$ cat src/rtl/pwm_wave_pkg.sv
// rtl/pwm_wave_pkg.sv - shared types and width helper for the PWM waveform generator
package pwm_wave_pkg;

   typedef enum logic [1:0] {
      TRIANGLE  = 2'd0,
      RAMP_UP   = 2'd1,
      RAMP_DOWN = 2'd2,
      SQUARE    = 2'd3
   } wave_mode_t;

   typedef enum logic [1:0] {
      IDLE = 2'd0,
      RUN  = 2'd1,
      DONE = 2'd2
   } wave_state_t;

   localparam int DEFAULT_RESOLUTION = 16;

   // Duty values span 0..2^R inclusive, so they need one bit more than the PWM counter.
   function automatic int duty_width(input int resolution);
      return resolution + 1;
   endfunction

endpackage

$ cat src/rtl/pwm_duty_seq.sv
// rtl/pwm_duty_seq.sv - duty value for a given period index, mode and burst length
module pwm_duty_seq
   import pwm_wave_pkg::*;
#(
   parameter int PWM_RESOLUTION = DEFAULT_RESOLUTION,
   parameter int D = 8,
   localparam int LW = $clog2(PWM_RESOLUTION + 1),
   localparam int DW = duty_width(PWM_RESOLUTION)
) (
   input  wave_mode_t      mode,
   input  logic [LW-1:0]   log_n,
   input  logic [D-1:0]    period,
   output logic [DW-1:0]   duty
);

   localparam logic [DW-1:0] FULL = {1'b1, {PWM_RESOLUTION{1'b0}}};

   logic [DW-1:0] n;
   logic [DW-1:0] h;
   logic [DW-1:0] kk;
   logic [LW-1:0] sh_ramp;
   logic [LW-1:0] sh_tri;

   always_comb begin
      n       = DW'(1) << log_n;
      h       = n >> 1;
      kk      = DW'(period);
      sh_ramp = LW'(PWM_RESOLUTION) - log_n;
      // Triangle climbs to full in N/2 periods, so its step is twice the ramp step.
      sh_tri  = sh_ramp + LW'(1);
      duty    = '0;
      if (log_n == '0) begin
         duty = FULL;
      end else begin
         case (mode)
            TRIANGLE:  duty = (kk <= h) ? (kk << sh_tri) : ((n - kk) << sh_tri);
            RAMP_UP:   duty = (kk + DW'(1)) << sh_ramp;
            RAMP_DOWN: duty = (n - kk) << sh_ramp;
            SQUARE:    duty = (kk < h) ? FULL : '0;
            default:   duty = '0;
         endcase
      end
   end

endmodule

$ cat src/rtl/pwm_wave_gen.sv
// rtl/pwm_wave_gen.sv - triggered multi-mode PWM burst generator with abort and status
module pwm_wave_gen
   import pwm_wave_pkg::*;
#(
   parameter int PWM_RESOLUTION = DEFAULT_RESOLUTION,
   parameter int D = 8
) (
   input  logic         clk,
   input  logic         rst_n,
   input  logic         trigger_in,
   input  logic [D-1:0] duration_in,
   input  logic [1:0]   mode_in,
   input  logic         abort_in,
   output logic         waveform_out,
   output logic         busy_out,
   output logic         done_out
);

   localparam int R  = PWM_RESOLUTION;
   localparam int LW = $clog2(PWM_RESOLUTION + 1);
   localparam int DW = duty_width(PWM_RESOLUTION);

   wave_state_t   state, state_nx;
   wave_mode_t    mode_q, seq_mode;
   logic [LW-1:0] log_q, log_in, seq_log;
   logic [R-1:0]  count, count_nx;
   logic [D-1:0]  period, period_nx, seq_period, last_period;
   logic [DW-1:0] duty;
   logic          trig_prev, accept, last, wave_nx;

   always_comb begin
      log_in = '0;
      for (int i = 0; i < D; i++) begin
         if (duration_in[i]) log_in = LW'(i);
      end
   end

   assign accept      = (state == IDLE) && trigger_in && !trig_prev && !abort_in && (duration_in != '0);
   assign last_period = (D'(1) << log_q) - D'(1);
   assign last        = (period == last_period) && (count == '1);
   assign count_nx    = count + R'(1);
   assign period_nx   = (count == '1) ? period + D'(1) : period;

   always_comb begin
      state_nx = state;
      case (state)
         IDLE:    if (accept) state_nx = RUN;
         RUN:     if (abort_in) state_nx = IDLE;
                  else if (last) state_nx = DONE;
         DONE:    state_nx = IDLE;
         default: state_nx = IDLE;
      endcase
   end

   always_ff @(posedge clk or negedge rst_n) begin
      if (!rst_n) state <= IDLE;
      else        state <= state_nx;
   end

   // The output is registered, so the duty is looked up for the count about to be shown.
   assign seq_mode   = (state == RUN) ? mode_q : wave_mode_t'(mode_in);
   assign seq_log    = (state == RUN) ? log_q : log_in;
   assign seq_period = (state == RUN) ? period_nx : '0;

   pwm_duty_seq #(
      .PWM_RESOLUTION (PWM_RESOLUTION),
      .D              (D)
   ) u_duty_seq (
      .mode   (seq_mode),
      .log_n  (seq_log),
      .period (seq_period),
      .duty   (duty)
   );

   always_comb begin
      wave_nx = 1'b0;
      if (accept)                                  wave_nx = (duty != '0);
      else if (state == RUN && !abort_in && !last) wave_nx = ({1'b0, count_nx} < duty);
   end

   always_ff @(posedge clk or negedge rst_n) begin
      if (!rst_n) begin
         trig_prev    <= 1'b0;
         mode_q       <= TRIANGLE;
         log_q        <= '0;
         count        <= '0;
         period       <= '0;
         waveform_out <= 1'b0;
      end else begin
         trig_prev    <= trigger_in;
         waveform_out <= wave_nx;
         if (accept) begin
            mode_q <= wave_mode_t'(mode_in);
            log_q  <= log_in;
            count  <= '0;
            period <= '0;
         end else if (state == RUN) begin
            count  <= count_nx;
            period <= period_nx;
         end
      end
   end

   assign busy_out = (state == RUN);
   assign done_out = (state == DONE);

endmodule

$ cat config.mk
export PLATFORM = ihp-sg13g2
export DESIGN_NAME = pwm_wave_gen
export DESIGN_NICKNAME = d
export VERILOG_FILES = /design/src/rtl/pwm_wave_pkg.sv /design/src/rtl/pwm_duty_seq.sv /design/src/rtl/pwm_wave_gen.sv
export SDC_FILE = /design/constraint.sdc
export NUM_CORES = 1
export LEC_CHECK = 0
export ABC_AREA = 1
export BUFFER_PORTS_ARGS = -buffer_cell sg13g2_buf_2
export CAP_MARGIN = 10
export CORE_MARGIN = 20
export CORE_UTILIZATION = 31
export DETAILED_ROUTE_END_ITERATION = 7
export SYNTH_ARGS = -nofsm -noshare
export SYNTH_HDL_FRONTEND = slang
export SYNTH_SLANG_ARGS = --single-unit
$ cat constraint.sdc
create_clock -name clk -period 3.2 [get_ports clk]
set_input_delay 0.16 -clock clk [delete_from_list [all_inputs] [get_ports clk]]
set_output_delay 0.16 -clock clk [all_outputs]
set_load 0.01 [all_outputs]
==> impl_metrics.tcl <==
set metrics [dict create \
    yosysWarnings 1 \
    slowest_delay_ns 0.22 \
    ys_ff_latch 33 \
    post-place-ws_ns 0.232 \
    period_minus_slack_ns 2.93 \
    max_cap_violations 0 \
    cp_num_buf_inv 2 \
    syn_area_um2 6410 \
    final_nets 654 \
    cts.sinks 33 \
    finalWeightedCongestion 0.471 \
    p_leak_nw 838 \
    finalMaxSlewViolations 0 \
    portBuffers 16 \
    cp_max_fo 6 \
    clk_pin_slew_worst_paths_ns 0.03 \
    drv_fanout 0 \
    netSwitchingFraction_pct 32.4 \
    status "finished, final reports clean" \
    switching_power_mw 0.500 \
    p_seq_share_pct 42.4 \
    worst_pin_slew_ns 0.267 \
    dpl.cell_count 614 \
    antenna_found_initial 0 \
    drive_gt1_share_pct 12.6 \
    core_area_um2 20100 \
    grt_pass1_vias 3720 \
    critPathTopFamily "simple AND/OR/NAND/NOR gates" \
    crit_path_top_delay_cell "nand4_1" \
    final_common_cell "nand2_1" \
    start_util_pct 32.0 \
    route.vias.total 3755 \
    p_int_mw 1.04 \
    wl_per_cell_um 19.8 \
    postSynthAreaPerCell_um2 10.8 \
    syn-instance-count 595 \
    cts_root_buffer "buf_8" \
    dr.pass1.iters 4 \
    boundaryPins 17 \
    pwr_density_cell_nw_per_um2 224 \
    cts.path.max_buffers 2 \
    grt-ovfl-total 0 \
    ys_types 33 \
    skew_ns 0.00485 \
    rows 37 \
    ys_seq_area_share_pct 25.2 \
    syn_nets 609 \
    clk-insertion-delay-late_ns 0.17 \
    hold_buffers 0 \
    grt_util_all_layers_pct 5.21 \
    die_w_um 184 \
    die_area_um2 33800 \
    vdd_ir_drop_max_uv 5340 \
    fp.dieH_um 184 \
    setup_viol_count_final 0 \
    detail-route-antenna-nets 0 \
    area_growth_pct 7.13 \
    hold_violations 0 \
    tritoncts "built" \
    fmax_ghz 0.342 \
    h-tree-depth 3 \
    cts_buffers 9 \
    cp.arrival_ns 2.98 \
    max-slew-margin-rel_pct 89.4 \
    endpoint_kind "flip-flop" \
    cp-start-kind "flip-flop" \
    drt_wl_total_um 12800 \
    layout_common_cells "nand2_1 (120), inv_1 (86), nor2_1 (70), nand3_1 (70), o21ai_1 (43)" \
    vias_per_cell 5.82 \
    layout_setup_ws_ns 0.273 \
    min_period_over_period_pct 91.5 \
    min_path_type "primary input to flip-flop" \
    n_antenna_cell 0 \
    num_tap_cells 0 \
    power.share.clock_pct 21.6 \
    place_hpwl_um 10700 \
    nFillCells 1408 \
    first_iter_violations 134 \
    p_comb_share_pct 35.9 \
    final_cells 645 \
    required_ns 3.25 \
    crit_path_frequent_cell "nand2_2" \
    route.detailed.drc 0 \
    grt_max_degree 9 \
    grt_first_pass_wirelength_um 21100 \
    worstSetupPathType "flip-flop to flip-flop" \
]
synth_stat cells:
library cell / instances / area share, %
a21o_1: 9 / 1.8
a21oi_1: 30 / 4.2
a21oi_2: 1 / 0.23
a221oi_1: 1 / 0.23
and2_1: 4 / 0.57
buf_1: 8 / 0.91
buf_2: 3 / 0.42
buf_4: 8 / 1.8
buf_8: 1 / 0.37
dfrbpq_1: 33 / 25
inv_1: 80 / 6.8
inv_2: 1 / 0.11
inv_4: 1 / 0.17
nand2_1: 120 / 14
nand2_2: 31 / 5.3
nand2b_1: 6 / 0.85
nand2b_2: 1 / 0.23
nand3_1: 70 / 9.9
nand3b_1: 1 / 0.20
nand4_1: 6 / 1.0
nor2_1: 70 / 7.9
nor2_2: 11 / 1.9
nor2b_1: 16 / 2.3
nor2b_2: 1 / 0.20
nor3_1: 12 / 1.7
nor3_2: 5 / 1.3
nor4_1: 2 / 0.34
nor4_2: 1 / 0.34
o21ai_1: 43 / 6.1
or2_1: 1 / 0.14
or3_1: 2 / 0.40
xnor2_1: 11 / 2.5
xor2_1: 5 / 1.1
power by group through the flow:
stage | Clock [mW] | Combinational [mW] | Sequential [mW]
global placement | 0 | 0.546 | 0.657
global route | 0.356 | 0.625 | 0.658
floorplan | 0 | 0.450 | 0.648
detailed placement | 0 | 0.547 | 0.657
finish | 0.334 | 0.554 | 0.654
CTS | 0.338 | 0.549 | 0.653
logic make-up after synthesis:
family | after synthesis | share of synthesized area [%]
flops | 33 | 25.2
simple gates | 360 | 48.0
buf+inv | 102 | 10.6
compound gates | 84 | 12.6
xor+xnor | 16 | 3.62
path summary, 6_finish.rpt:
| check | startpoint | end | slack (ns) | cells after the start |
|---|---|---|---|---|
| max | count[3] | waveform_out | 0.27 | 31 |
| min | trigger_in | trig_prev | 0.09 | 1 |
| max reg2reg | count[3] | waveform_out | 0.27 | 31 |
| min reg2reg | count[8] | count[8] | 0.29 | 1 |
| max in group asynchronous | rst_n | count[3] | 2.44 | 3 |
| min in group asynchronous | rst_n | period[6] | 0.24 | 1 |
stage by stage:
| step | setup TNS, ns | cell area, um^2 | total power [mW] | util [%] | hold WS [ns] |
|---|---|---|---|---|---|
| final | 0 | 6870 | 1.54 | 34.2 | 0.0873 |
| after global routing | -0.00396 | 6870 | 1.64 | 34.2 | 0.0761 |
| after CTS | 0 | 6750 | 1.54 | 33.6 | 0.0816 |
| after detailed placement | 0 | 6500 | 1.20 | 32.4 | 0.260 |
| after global placement | 0 | 6500 | 1.20 | 32.4 | 0.257 |
| after floorplan | 0 | 6410 | 1.10 | - | 0.192 |
cell type report:
type	count	area [um^2]	share of cell area [%]
multi-input combinational	460	4120	59.9
clock buffer	9	212	3.09
sequential	33	1620	23.5
clock inverter	7	38.1	0.555
inverter	82	455	6.63
timing repair buffer	54	430	6.26
repair_timing:
item,in CTS,in global routing
setup buffers,0,15
resized for setup,0,2
endpoints found under the setup margin,0,1
registers in the layout (all words and copies together), names as in the netlist:
| signal | flops |
|---|---|
| count | 16 |
| trig_prev | 1 |
| log_q | 3 |
| waveform_out | 1 |
| mode_q | 2 |
| period | 8 |
| state | 2 |
metal layers:
metal / wire (um) / track usage [%]
Metal2: 6680 / 12.6
Metal3: 5650 / 8.60
Metal4: 462 / 0.0941
Metal5: 0 / 0
Power figures use the tool's default switching activity.
